===== config.mk =====
export PLATFORM = ihp-sg13g2
export DESIGN_NAME = pulse_period_meter
export DESIGN_NICKNAME = d
export VERILOG_FILES = /design/src/rtl/pulse_period_meter_pkg.sv /design/src/rtl/pulse_period_meter_rise_detect.sv /design/src/rtl/pulse_period_meter.sv
export SDC_FILE = /design/constraint.sdc
export NUM_CORES = 1
export LEC_CHECK = 0
export BUFFER_PORTS_ARGS = -buffer_cell sg13g2_buf_2
export CORE_ASPECT_RATIO = 0.5
export CORE_MARGIN = 24
export CORE_UTILIZATION = 50
export CTS_CLUSTER_SIZE = 7
export DETAILED_ROUTE_END_ITERATION = 6
export PLACE_DENSITY = 0.68
export SYNTH_ARGS = -nofsm -noshare
export SYNTH_HDL_FRONTEND = slang
export SYNTH_SLANG_ARGS = --single-unit

===== constraint.sdc =====
create_clock -name clk -period 5.3 [get_ports clk]
set_clock_uncertainty 0.2 [all_clocks]
set_input_delay 0.265 -clock clk [delete_from_list [all_inputs] [get_ports clk]]
set_output_delay 0.265 -clock clk [all_outputs]
set_load 0.01 [all_outputs]

===== src/rtl/pulse_period_meter_pkg.sv =====
// Shared definitions for the pulse period meter and the divider family:
// FSM state encoding and an elaboration-time ceil(log2) helper.
package pulse_period_meter_pkg;

  localparam logic [0:0] ST_IDLE    = 1'b0;
  localparam logic [0:0] ST_MEASURE = 1'b1;

  // ceil(log2(v)); returns 0 for v <= 1. Usable in constant expressions.
  function automatic int clog2(input int v);
    int r;
    int x;
    r = 0;
    x = v - 1;
    while (x > 0) begin
      r = r + 1;
      x = x >> 1;
    end
    return r;
  endfunction

endpackage


===== src/rtl/pulse_period_meter_rise_detect.sv =====
// Rising-edge detector for a clk-synchronous pulse train.
// The history register runs every cycle so an edge is never missed on re-arm.
module pulse_period_meter_rise_detect (
  input  logic clk,
  input  logic rst,
  input  logic pulse_i,
  output logic rise_o
);

  logic pulse_q;

  // Previous-cycle sample of the pulse input.
  always_ff @(posedge clk) begin
    if (rst) pulse_q <= 1'b0;
    else     pulse_q <= pulse_i;
  end

  assign rise_o = pulse_i & ~pulse_q;

endmodule


===== src/rtl/pulse_period_meter.sv =====
// Pulse period meter: times the spacing between rising edges of a pulse
// train and reports sum/min/max over each window of WIN_PULSES intervals.
// Windows are back-to-back: the edge closing one window opens the next.
module pulse_period_meter
  import pulse_period_meter_pkg::*;
#(
  parameter  int WIN_PULSES = 10,
  parameter  int CNT_W      = 16,
  parameter  int TIMEOUT    = 1000,
  localparam int SUM_W      = CNT_W + clog2(WIN_PULSES + 1)
) (
  input  logic             clk,
  input  logic             rst,
  input  logic             en,
  input  logic             pulse_in,
  output logic             result_valid,
  output logic [SUM_W-1:0] period_sum,
  output logic [CNT_W-1:0] period_min,
  output logic [CNT_W-1:0] period_max,
  output logic             timeout
);

  localparam int WC_W = (clog2(WIN_PULSES + 1) < 1) ? 1 : clog2(WIN_PULSES + 1);

  logic             rise;
  logic [0:0]       state_q,   state_d;
  logic [CNT_W-1:0] icnt_q,    icnt_d;
  logic [WC_W-1:0]  win_q,     win_d;
  logic [SUM_W-1:0] acc_sum_q, acc_sum_d;
  logic [CNT_W-1:0] acc_min_q, acc_min_d;
  logic [CNT_W-1:0] acc_max_q, acc_max_d;
  logic [SUM_W-1:0] sum_q,     sum_d;
  logic [CNT_W-1:0] min_q,     min_d;
  logic [CNT_W-1:0] max_q,     max_d;
  logic             rv_q,      rv_d;
  logic             to_q,      to_d;

  // Accumulators with the current interval folded in.
  logic [SUM_W-1:0] new_sum;
  logic [CNT_W-1:0] new_min;
  logic [CNT_W-1:0] new_max;

  pulse_period_meter_rise_detect u_rise (
    .clk    (clk),
    .rst    (rst),
    .pulse_i(pulse_in),
    .rise_o (rise)
  );

  // Fold the running interval into the window statistics.
  always_comb begin
    new_sum = acc_sum_q + SUM_W'(icnt_q);
    new_min = (icnt_q < acc_min_q) ? icnt_q : acc_min_q;
    new_max = (icnt_q > acc_max_q) ? icnt_q : acc_max_q;
  end

  // Measurement FSM: arm on first edge, capture intervals, publish or abort.
  always_comb begin
    state_d   = state_q;
    icnt_d    = icnt_q;
    win_d     = win_q;
    acc_sum_d = acc_sum_q;
    acc_min_d = acc_min_q;
    acc_max_d = acc_max_q;
    sum_d     = sum_q;
    min_d     = min_q;
    max_d     = max_q;
    rv_d      = 1'b0;
    to_d      = 1'b0;

    if (state_q == ST_IDLE) begin
      // First edge only starts timing; no interval exists yet.
      if (en && rise) begin
        state_d   = ST_MEASURE;
        icnt_d    = CNT_W'(1);
        win_d     = '0;
        acc_sum_d = '0;
        acc_min_d = '1;
        acc_max_d = '0;
      end
    end else begin
      if (!en) begin
        // Disable discards the partial window silently.
        state_d = ST_IDLE;
      end else if (rise) begin
        // An edge arriving on the timeout cycle still counts as an interval.
        icnt_d = CNT_W'(1);
        if (win_q == WC_W'(WIN_PULSES - 1)) begin
          sum_d     = new_sum;
          min_d     = new_min;
          max_d     = new_max;
          rv_d      = 1'b1;
          win_d     = '0;
          acc_sum_d = '0;
          acc_min_d = '1;
          acc_max_d = '0;
        end else begin
          win_d     = win_q + WC_W'(1);
          acc_sum_d = new_sum;
          acc_min_d = new_min;
          acc_max_d = new_max;
        end
      end else if (icnt_q == CNT_W'(TIMEOUT)) begin
        to_d    = 1'b1;
        state_d = ST_IDLE;
      end else begin
        icnt_d = icnt_q + CNT_W'(1);
      end
    end
  end

  // State and output registers; reset clears everything including results.
  always_ff @(posedge clk) begin
    if (rst) begin
      state_q   <= ST_IDLE;
      icnt_q    <= '0;
      win_q     <= '0;
      acc_sum_q <= '0;
      acc_min_q <= '0;
      acc_max_q <= '0;
      sum_q     <= '0;
      min_q     <= '0;
      max_q     <= '0;
      rv_q      <= 1'b0;
      to_q      <= 1'b0;
    end else begin
      state_q   <= state_d;
      icnt_q    <= icnt_d;
      win_q     <= win_d;
      acc_sum_q <= acc_sum_d;
      acc_min_q <= acc_min_d;
      acc_max_q <= acc_max_d;
      sum_q     <= sum_d;
      min_q     <= min_d;
      max_q     <= max_d;
      rv_q      <= rv_d;
      to_q      <= to_d;
    end
  end

  assign result_valid = rv_q;
  assign period_sum   = sum_q;
  assign period_min   = min_q;
  assign period_max   = max_q;
  assign timeout      = to_q;

endmodule


# --- Word-level counts from Yosys, hierarchy flattened ---
# Index checks and enable logic that the tools add are counted.
word_totals:
  in_bits: 4
  wordCells: 68
  ff_bits: 128
  out_inout_bits: 54
op_classes:
  n_eq_ne: 5
  muxes: 34
  n_lt_le_gt_ge: 2
  add_sub_neg: 3
  reduce_logical: 7
  bitwise: 5
ops:
  columns: ["cell", "count"]
  rows:
  - ["$mux 16", 17]
  - ["$mux 20", 5]
  - ["$add 20x16->20", 1]
  - ["$mux 4", 5]
  - ["$add 16x1->16 const B", 1]
  - ["$eq 16x10->1 const B", 1]
  - ["$gt 16x16->1", 1]
  - ["$lt 16x16->1", 1]
  - ["$reduce_or 4->1", 2]
  - ["$mux 1", 7]
  - ["$reduce_and 3->1", 2]
  - ["$add 4x1->4 const B", 1]
  - ["$eq 4x4->1 const B", 1]
  - ["$ne 2x2->1 const B", 2]
  - ["$not 1->1", 4]
  - ["$reduce_and 4->1", 1]
  - ["$ne 3x3->1 const B", 1]
  - ["$reduce_bool 2->1", 1]
  - ["$and 1x1->1", 1]
  - ["$logic_and 1x1->1", 1]

# --- Depth between registers and ports, before layout ---
# Gate-level depths: netlist of the first run.
depth:
  word_depth: 6
  ltp_mapped: 14

# --- Hierarchy ---
# A second synthesis of the first run with hierarchy kept.
hier_totals:
  hier_cells: 920
  hier_area_um2: 14059.3
modules_own_cells:
  columns: ["mod", "cells_per_inst", "area_each_um2", "instances", "seq_area_each_um2"]
  rows:
  - ["pulse_period_meter", 916, 13977.6, 1, 6221.6]
  - ["pulse_period_meter_rise_detect", 4, 81.6, 1, 49.0]

# --- Least setup slack after synthesis of the first run ---
# No wires, ideal clock.
synth_path:
  kind: "flip-flop to flip-flop"
  from: "register icnt_q[0]"
  to: "register sum_q[12], in the netlist period_sum[12]"
  stages_incl_launch_ff: 14
  setup_slack_ps: 3407
  arrival_ps: 1565
  required_ps: 4972
  synth_period_minus_slack_ps: 1893
  n_path_buf: 3
  cell_sequence: "dfrbpq_1 > buf_8 > a22oi_1 > nor3_1 > a221oi_1 > buf_4 > a22oi_1 > nand4_1 > nand3_1 > buf_4 > a21oi_1 > nor3_1 > mux2_1 > o21ai_1"
synth_between:
  elab_chain_len: 1
synth_rtl:
  columns: ["item", "line", "rtl"]
  rows:
  - ["start, declared", "pulse_period_meter.sv:27", "logic [CNT_W-1:0] icnt_q, icnt_d;"]
  - ["start signal, assigned", "pulse_period_meter.sv:128", "icnt_q <= icnt_d;"]
  - ["$add 20x16->20", "pulse_period_meter.sv:52", "new_sum = acc_sum_q + SUM_W'(icnt_q);"]
  - ["end signal, assigned", "pulse_period_meter.sv:133", "sum_q <= sum_d;"]
  - ["end, declared", "pulse_period_meter.sv:32", "logic [SUM_W-1:0] sum_q, sum_d;"]
# No other way between the ends.
# A chain may end at the register's enable or synchronous reset.

# --- Final worst setup path of the first run ---
layout_path:
  from: "register icnt_q[1]"
  to: "register acc_max_q[6]"
layout_between:
  elab_chain_len: 6
layout_rtl:
  columns: ["item", "line", "rtl"]
  rows:
  - ["$gt 16x16->1", "pulse_period_meter.sv:54", "new_max = (icnt_q > acc_max_q) ? icnt_q : acc_max_q;"]
  - ["$mux 16", "pulse_period_meter.sv:54", null]
  - ["$mux 16", "pulse_period_meter.sv:88", "if (win_q == WC_W'(WIN_PULSES - 1)) begin"]
  - ["$mux 16", "pulse_period_meter.sv:85", "end else if (rise) begin"]
  - ["$mux 16", "pulse_period_meter.sv:82", "if (!en) begin"]
  - ["$mux 16", "pulse_period_meter.sv:71", "if (state_q == ST_IDLE) begin"]
  - ["end signal, assigned", "pulse_period_meter.sv:132", "acc_max_q <= acc_max_d;"]
  - ["end, declared", "pulse_period_meter.sv:31", "logic [CNT_W-1:0] acc_max_q, acc_max_d;"]
# No other way between the ends. The select of a mux whose other input is x is not followed.

==> impl_metrics.yaml, run 1 <==
drt:
  drc: 0
  drt_iter0_markers: 465
  avgViaCountPerCell: 6.047
  wl_per_cell_um: 25.47
  routed_wl_um: 29390
  firstDrtPassIters: 5
  num_vias: 6978
  ant_nets: 0
synthesis:
  synth.most_common_cell: "dfrbpq_1"
  netlist_top_cells_count: "dfrbpq_1, nor2_1, nand2_1"
  syn_avg_cell_area_sq_um: 14.82
  synth_xor_xnor_area_share_pct: 5.537
  synth_area_leader_cell: "dfrbpq_1"
  yosys.area_share.simple_pct: 22.67
  ys_seq_elements: 128
  synthCells: 920
  yosysTopAreaCellShare_pct: 46.00
  synth_compound_area_share_pct: 15.85
  synthMuxAreaShare_pct: 2.529
  synth_area_leaders: "dfrbpq_1, nor2_1, a21oi_1, nand2_1, o21ai_1"
  synth_comb_area_leader: "simple AND/OR/NAND/NOR gates"
  ys_warn_count: 1
  synth_ff_type: "dfrbpq_1"
  seq_area_frac_synth_pct: 46.00
  netlist_area_sq_um: 13630
  yosysUniqueCellTypes: 33
global_route:
  grt_max_degree: 17
  metal4_usage_pct: 0.1053
  antenna_found_initial: 0
  grt_use_metal2_pct: 20.06
  track_usage_pct: 8.504
  grt_overflow: 0
  top_usage_layer: "Metal2"
  grt_pass1_vias: 7083
  grt_pass1_wl_um: 46730
  gr-usage-metal3_pct: 14.53
floorplanning:
  rows: 30
  die_y_um: 164.8
  taps: 0
  dieArea_sq_um: 46380
  coreArea_sq_um: 26450
  num_io_pins: 58
  start_util_pct: 51.53
  die_w_um: 281.5
timing:
  fmax_ghz: 0.3686
  timing.setup.tns_ns: 0
  rsz0062_at_grt: "false"
  setup_violations: 0
  drv_fanout: 1
  setup_slack_ns: 2.587
  hold_viol: 0
  period_share_pct: 51.19
  hold_ws_ns: 0.09073
  slew_viol_final: 0
  period_needed_ns: 2.713
  worstMarginPinSlew_ns: 0.5416
  relSlewSlack_pct: 78.40
setup_path:
  critPathArrivalTime_ns: 2.76
  critPathKind: "register to register"
  endpoint_kind: "register"
  cp-start-kind: "register"
  crit_fanout: 8
  cp.required_ns: 5.34
place:
  pre_cts_ws_ns: 2.767
  numPortBuffers: 57
  dpl.hpwl_um: 22530
  place_congestion: 0.4909
layout:
  num-nets-final: 1160
  fillers: 1402
  drive_gt1_share_pct: 9.619
  final-seq-area_sq_um: 6271
  area_growth_pct: 21.27
  multi_input_area_sq_um: 6350
  diodes: 0
outcome:
  status: "complete, but fails checks"
  violations: "max-fanout violations"
cts:
  numClockSinks: 128
  clk_pin_slew_ns: 0.02
  clk_latency_ns: 0.36
  htreeDepth: 5
  cts_buffer_depth: 3
  cts_setup_buffers: 0
  hold_buffers: 3
  cts_buffers: 49
  cts_tree: "built"
  cts_root_buffer: "buf_8"
  cts_resized: 0
pwr:
  leakagePower_nw: 705.5
  powerDensity_nw_per_um2: 160.7
  ir_drop_v: 0.002648
min_path:
  hold_path_class: "register to register"
flow_run:
  drv_cap: 0
-- per-layer routing --
| layer | vias up | part of all wire, % | routed length [um] |
|---|---|---|---|
| Metal3 | 191 | 48 | 14160 |
| Metal4 | 9 | 3.4 | 1009 |
| Metal2 | 3183 | 48 | 14170 |
| Metal1 | 3595 | - | - |
| Metal5 | - | 0.19 | 55 |
-- layout by cell type (no fill, tap or decap), types with 16 or more instances in the layout --
cell	n
tiehi	128
buf_8	33
nor2_1	107
mux2_1	19
nor2b_1	19
a21o_1	16
a21oi_1	71
nor3_1	62
o21ai_1	68
inv_1	62
nand3_1	22
xnor2_1	41
nor4_1	28
buf_16	16
buf_2	57
nand2_1	85
a221oi_1	26
buf_1	77
dfrbpq_1	128
a22oi_1	28
-- state kept, by name, summed over array words and instances, names as in the netlist, 4 cells and up --
| signal | cells |
|---|---|
| icnt_q | 16 |
| acc_sum_q | 20 |
| acc_min_q | 16 |
| period_min | 16 |
| period_sum | 20 |
| win_q | 4 |
| period_max | 16 |
| acc_max_q | 16 |
-- worst max-delay path, stage by stage (launching register included) --
cell and delay [ns]:
dfrbpq_1 0.24, buf_1 0.21, nand2b_1 0.11, a221oi_1 0.21
o21ai_1 0.14, a221oi_1 0.20, o21ai_1 0.09, a21oi_1 0.09
o21ai_1 0.13, buf_1 0.20, nor2_1 0.32, buf_1 0.28
a22oi_1 0.13, inv_1 0.04
-- path summary, 6_finish.rpt --
path	depth (start not counted)	slack [ns]	startpoint	endpoint
worst max-delay path	13	2.59	icnt_q[1]	acc_max_q[6]
worst min-delay path	2	0.09	period_sum[15]	period_sum[15]
worst max register to register	13	2.59	icnt_q[1]	acc_max_q[6]
worst min register to register	2	0.09	period_sum[15]	period_sum[15]
-- cell families (layout without fill, tap and decap cells) --
family / count (synthesis) / after routing
AND/OR/NAND/NOR: 367 / 367
XOR/XNOR: 52 / 52
AO/OA/AOI/OAI: 210 / 210
other: 1 / 128
flip-flops: 128 / 128
buffers and inverters: 143 / 250
multiplexers: 19 / 19
-- power breakdown --
part / switching (W) / internal, W
combinational: 0.0000527 / 0.0000221
sequential: 0.00000412 / 0.00132
clock: 0.000364 / 0.000893
total: 0.000421 / 0.00224
-- per-stage QoR --
stage | instances | total power, W | area [sq um] | utilization, %
after floorplan | 1047 | 0.001390 | 14550 | -
after global placement | 1102 | 0.001405 | 14980 | 56.62
after detailed placement | 1102 | 0.001406 | 14980 | 56.62
after CTS | 1154 | 0.002663 | 16530 | 62.49
after global routing | 1154 | 0.002730 | 16530 | 62.49
final | 1154 | 0.002657 | 16530 | 62.49
-- layout make-up --
type | count | area share (%)
Multi-Input combinational cell | 648 | 38.42
Timing Repair Buffer | 137 | 6.805
Inverter | 64 | 2.129
Sequential cell | 128 | 37.93
Tie cell | 128 | 5.620
Clock buffer | 49 | 9.099
Note: power is estimated with default switching activity, not from simulation.
==> run 2: changes to the inputs <==
--- a/config.mk
+++ b/config.mk
@@ -5,6 +5,7 @@
 export SDC_FILE = /design/constraint.sdc
 export NUM_CORES = 1
 export LEC_CHECK = 0
+export ABC_AREA = 1
 export BUFFER_PORTS_ARGS = -buffer_cell sg13g2_buf_2
 export CORE_ASPECT_RATIO = 0.5
 export CORE_MARGIN = 24
==> constraint.sdc (replaced) <==
create_clock -name clk -period 2.5 [get_ports clk]
set_clock_uncertainty 0.2 [all_clocks]
set_input_delay 0.125 -clock clk [delete_from_list [all_inputs] [get_ports clk]]
set_output_delay 0.125 -clock clk [all_outputs]
set_load 0.01 [all_outputs]
==> impl_metrics.yaml, run 2 <==
outcome:
  status: "complete, but fails checks"
  violations: "max-fanout violations"
cts:
  clk_pin_slew_ns: 0.02
  clk_latency_ns: 0.37
  htreeDepth: 5
  cts_buffers: 49
  cts_root_buffer: "buf_8"
  cts_buffer_depth: 3
  numClockSinks: 128
  cts_tree: "built"
synthesis:
  ys_seq_elements: 128
  yosysTopAreaCellShare_pct: 51.23
  synth_area_leaders: "dfrbpq_1, o21ai_1, nand2_1, a21oi_1, inv_1"
  syn_avg_cell_area_sq_um: 14.80
  synth.most_common_cell: "nand2_1"
  yosysUniqueCellTypes: 31
  ys_warn_count: 1
  netlist_area_sq_um: 12240
  synth_area_leader_cell: "dfrbpq_1"
  netlist_top_cells_count: "nand2_1, o21ai_1, dfrbpq_1"
  seq_area_frac_synth_pct: 51.23
  synth_ff_type: "dfrbpq_1"
  synthCells: 827
timing:
  hold_viol: 0
  slew_viol_final: 0
  period_needed_ns: 2.269
  rsz0062_at_grt: "false"
  drv_fanout: 1
  hold_ws_ns: 0.08732
  worstMarginPinSlew_ns: 0.4257
  period_share_pct: 90.75
  timing.setup.tns_ns: 0
  relSlewSlack_pct: 83.02
  fmax_ghz: 0.4408
  setup_violations: 0
layout:
  diodes: 0
  final_common_cell: "nand2_1"
  final-seq-area_sq_um: 6272
  final_cells: 1085
  final_cell_mix: "nand2_1, o21ai_1, tiehi"
  area_growth_pct: 24.92
  stdcell_area_sq_um: 15290
  final_core_util_pct: 65.43
  fillers: 1178
  num-nets-final: 1091
  drive_gt1_share_pct: 11.98
  multi_input_area_sq_um: 4926
global_route:
  grt_overflow: 0
  grt_pass1_wl_um: 41170
  grt_max_degree: 17
  antenna_found_initial: 0
  grt_pass1_vias: 6288
  track_usage_pct: 8.103
flow_run:
  drv_cap: 0
place:
  dpl.hpwl_um: 20120
  place_area_sq_um: 13740
  dpl.cell_count: 1033
  place_congestion: 0.4910
  numPortBuffers: 57
setup_path:
  crit_fanout: 6
  endpoint_kind: "register"
  r2r_start: "icnt_q[1]"
  critPathLaunch: "icnt_q[1]"
  cp-start-kind: "register"
  critPathArrivalTime_ns: 2.30
  critPathKind: "register to register"
  cp.required_ns: 2.53
pwr:
  leakagePower_nw: 596.2
  ir_drop_v: 0.006674
  powerDensity_nw_per_um2: 370.0
floorplanning:
  num_io_pins: 58
  die_y_um: 158.6
  dieArea_sq_um: 42720
  rows: 28
  die_w_um: 269.3
  coreArea_sq_um: 23370
  start_util_pct: 52.38
  taps: 0
min_path:
  hp-start: "period_sum[0]"
  hold_path_class: "register to register"
drt:
  drt_iter0_markers: 374
  wl_per_cell_um: 23.76
  avgViaCountPerCell: 5.665
  routed_wl_um: 25780
  ant_nets: 0
  wl_metal2_um: 12360
  num_vias: 6147
  firstDrtPassIters: 5
  drc: 0
  wl_metal4_um: 565
  wl_metal3_um: 12850
run 2: changes by cell type after synthesis, sizes merged, moves of 15 or more:
cell	delta
buf	-29
nor2	-50
nand2	+62
nor3	-48
xnor2	-32
mux2	-19
inv	+33
nor2b	-19
nor4	-18
a21o	-15
o21ai	+63
run 2: critical path: stages, from the launching register on:
cell and delay (ns):
dfrbpq_2 0.23, inv_4 0.05, nand2_2 0.04, a21oi_2 0.08, nand2_2 0.05, nand3_1 0.13
nand3_1 0.08, nand3_1 0.12, nand2_2 0.06, nand3_1 0.12, nand2_2 0.06, nand3_1 0.11
nand2_2 0.05, nand3_1 0.10, nand2_2 0.05, nand3_1 0.12, nand2_2 0.05, nand2_2 0.07
nand2_2 0.05, nand2_2 0.08, nor2_2 0.06, xnor2_1 0.09, o21ai_1 0.09
run 2: through the flow:
step | setup WS [ns] | total power [W]
6_report | 0.2312 | 0.005657
5_1_grt | 0.02977 | 0.005810
4_1_cts | 0.1672 | 0.005660
3_5_place_dp | 0.1818 | 0.003002
3_3_place_gp | 0.2598 | 0.003000
2_1_floorplan | 0.4207 | 0.002959
run 2: report_power, final:
part / total, W / internal [W] / switching (W)
Combinational: 0.000182 / 0.0000461 / 0.000136
Sequential: 0.00281 / 0.00280 / 0.00000853
Clock: 0.00266 / 0.00189 / 0.000772
run 2: repair_timing:
item | in CTS | in global routing
hold buffers | 3 | 0
setup buffers | 0 | 0
gates resized for setup | 0 | 1
endpoints found under the hold margin | 19 | 0
setup endpoints to repair | 0 | 3
run 2: per-layer routing:
metal	vias up	global-route usage (%)	share of wire, %
Metal1	3260	-	-
Metal2	2777	17.77	48
Metal3	108	14.82	50
Metal4	2	0.05997	2.2
Metal5	-	0	0.027
run 2: cell families (layout without fill, tap and decap cells):
kind of cell | after synthesis | after routing | share of synthesized area (%)
AND/OR/NAND/NOR | 279 | 279 | 18.41
AO/OA/AOI/OAI | 252 | 252 | 19.81
XOR/XNOR | 17 | 17 | 2.016
buffers and inverters | 150 | 281 | 8.465
flip-flops | 128 | 128 | 51.23
other | 1 | 128 | 0.05930
run 2: cell type report:
cell class,instances,area share [%]
timing repair buffer,135,7.345
multi-input combinational,548,32.22
tie,128,6.076
sequential,128,41.02
inverter,97,3.501
clock buffer,49,9.837
run 2: path summary, 6_finish.rpt:
path,endpoint,cells past startpoint,slack (ns)
setup / recovery,acc_sum_q[18],22,0.23
hold / removal,period_sum[0],2,0.09
setup reg to reg,acc_sum_q[18],22,0.23
hold reg to reg,period_sum[0],2,0.09
==> run 3: changes to the inputs <==
--- a/config.mk
+++ b/config.mk
@@ -7,12 +7,13 @@
 export LEC_CHECK = 0
 export ABC_AREA = 1
 export BUFFER_PORTS_ARGS = -buffer_cell sg13g2_buf_2
+export CELL_PAD_IN_SITES_DETAIL_PLACEMENT = 0
+export CELL_PAD_IN_SITES_GLOBAL_PLACEMENT = 2
 export CORE_ASPECT_RATIO = 0.5
-export CORE_MARGIN = 24
-export CORE_UTILIZATION = 50
+export CORE_UTILIZATION = 39
 export CTS_CLUSTER_SIZE = 7
 export DETAILED_ROUTE_END_ITERATION = 6
-export PLACE_DENSITY = 0.68
+export PLACE_DENSITY = 0.8
 export SYNTH_ARGS = -nofsm -noshare
 export SYNTH_HDL_FRONTEND = slang
 export SYNTH_SLANG_ARGS = --single-unit
==> impl_metrics.yaml, run 3 (synthesis gave the netlist of run 2 again) <==
floorplanning:
  num_io_pins: 58
  die_y_um: 160.3
  die_w_um: 285.5
  start_util_pct: 40.46
  taps: 0
  coreArea_sq_um: 30250
  dieArea_sq_um: 45760
  rows: 32
global_route:
  antenna_found_initial: 0
  track_usage_pct: 7.978
  grt_pass1_wl_um: 42340
  grt_pass1_vias: 6412
  grt_overflow: 0
  grt_max_degree: 17
timing:
  fmax_ghz: 0.4435
  relSlewSlack_pct: 80.33
  slew_viol_final: 0
  setup_violations: 0
  period_needed_ns: 2.255
  worstMarginPinSlew_ns: 0.4932
  period_share_pct: 90.19
  rsz0062_at_grt: "false"
  drv_fanout: 1
  hold_viol: 0
  timing.setup.tns_ns: 0
place:
  place_congestion: 0.4582
  place_area_sq_um: 13810
  numPortBuffers: 57
  dpl.hpwl_um: 20910
layout:
  final_cell_mix: "nand2_1, o21ai_1, tiehi"
  drive_gt1_share_pct: 12.20
  num-nets-final: 1096
  final-seq-area_sq_um: 6272
  multi_input_area_sq_um: 4926
  area_growth_pct: 25.69
  final_common_cell: "nand2_1"
  diodes: 0
  fillers: 1787
  stdcell_area_sq_um: 15380
setup_path:
  critPathLaunch: "icnt_q[1]"
  cp.required_ns: 2.54
  cp-start-kind: "register"
  rr_worst_depth: 22
  critPathKind: "register to register"
  r2r_start: "icnt_q[1]"
  r2r_setup_slack_ns: 0.25
  critPathArrivalTime_ns: 2.30
  regToRegEndpoint: "period_sum[18]"
  crit_fanout: 6
  endpoint_kind: "register"
  crit_path_end: "period_sum[18]"
drt:
  num_vias: 5967
  drc: 0
  wl_metal4_um: 184
  firstDrtPassIters: 4
  routed_wl_um: 26720
  wl_per_cell_um: 24.51
  wl_metal3_um: 13870
  avgViaCountPerCell: 5.474
  wl_metal2_um: 12670
  top_layer: "Metal4"
  drt_iter0_markers: 235
  ant_nets: 0
min_path:
  hold_path_class: "register to register"
outcome:
  status: "complete, but fails checks"
  violations: "max-fanout violations"
pwr:
  powerDensity_nw_per_um2: 368.9
  total_power_w: 0.005676
  leakagePower_nw: 1009
  ir_drop_v: 0.006322
flow_run:
  drv_cap: 0
cts:
  numClockSinks: 128
  cts_buffers: 49
  cts_root_buffer: "buf_8"
  cts_setup_buffers: 0
  htreeDepth: 5
  cts_buffer_depth: 3
  clk_latency_ns: 0.37
  clk_pin_slew_ns: 0.02
  cts_tree: "built"
run 3: cell types whose count changed in the layout (fill, tap and decap cells not counted), sizes merged:
cell | previous run | this run
dlygate4sd3 | 3 | 4
buf | 181 | 185
run 3: repair_timing:
item / 4_1_cts / 5_1_grt
hold endpoints to repair: 20 / 0
setup endpoints to repair: 0 / 15
resized for setup: 0 / 4
hold buffers: 4 / 0
run 3: stage by stage:
step,cells,hold WS [ns],utilization [%],worst slack [ns]
after global routing,1090,0.1022,50.86,0.01557
after floorplan,954,0.01665,-,0.4207
after CTS,1090,0.06691,50.83,0.1910
after detailed placement,1037,0.07769,45.65,0.2020
final,1090,0.08067,50.86,0.2451
after global placement,1037,0.07635,45.65,0.2342
run 3: worst max-delay path: stages (launching register included):
cell	delay [ns]
dfrbpq_2	0.23
inv_4	0.04
nand2_2	0.04
a21oi_2	0.08
nand2_2	0.05
nand3_1	0.12
nand3_1	0.08
nand3_1	0.13
nand2_2	0.06
nand3_1	0.11
nand2_2	0.05
nand3_1	0.11
nand2_2	0.05
nand3_1	0.11
nand2_2	0.05
nand3_1	0.12
nand2_2	0.06
nand2_2	0.07
nand2_2	0.05
nand2_2	0.08
nor2_2	0.06
xnor2_1	0.10
a21oi_1	0.08
run 3: layer usage:
layer	vias to the layer above	GRT usage (%)
Metal5	-	0
Metal4	0	0
Metal3	44	15.17
Metal2	2649	16.79
Metal1	3274	-
run 3: area by class of cell:
type / count / area share, %
timing repair buffer: 140 / 7.902
multi-input combinational: 548 / 32.02
inverter: 97 / 3.491
tie: 128 / 6.038
clock buffer: 49 / 9.777
sequential: 128 / 40.77
run 3: worst min-delay path by stage:
stage	startpoint	to	depth (start not counted)
4_1_cts	rst	acc_min_q[15]	3
2_1_floorplan	pulse_in	u_rise.pulse_q	2
5_1_grt	rst	acc_min_q[15]	3
3_5_place_dp	period_sum[0]	period_sum[0]	2
6_report	period_sum[0]	period_sum[0]	2
3_3_place_gp	period_sum[0]	period_sum[0]	2
run 3: where the power goes:
group | total [W] | switching, W | internal (W)
clock network | 0.00268 | 0.000789 | 0.00189
logic | 0.000184 | 0.000137 | 0.0000471
registers | 0.00281 | 0.00000766 | 0.00280
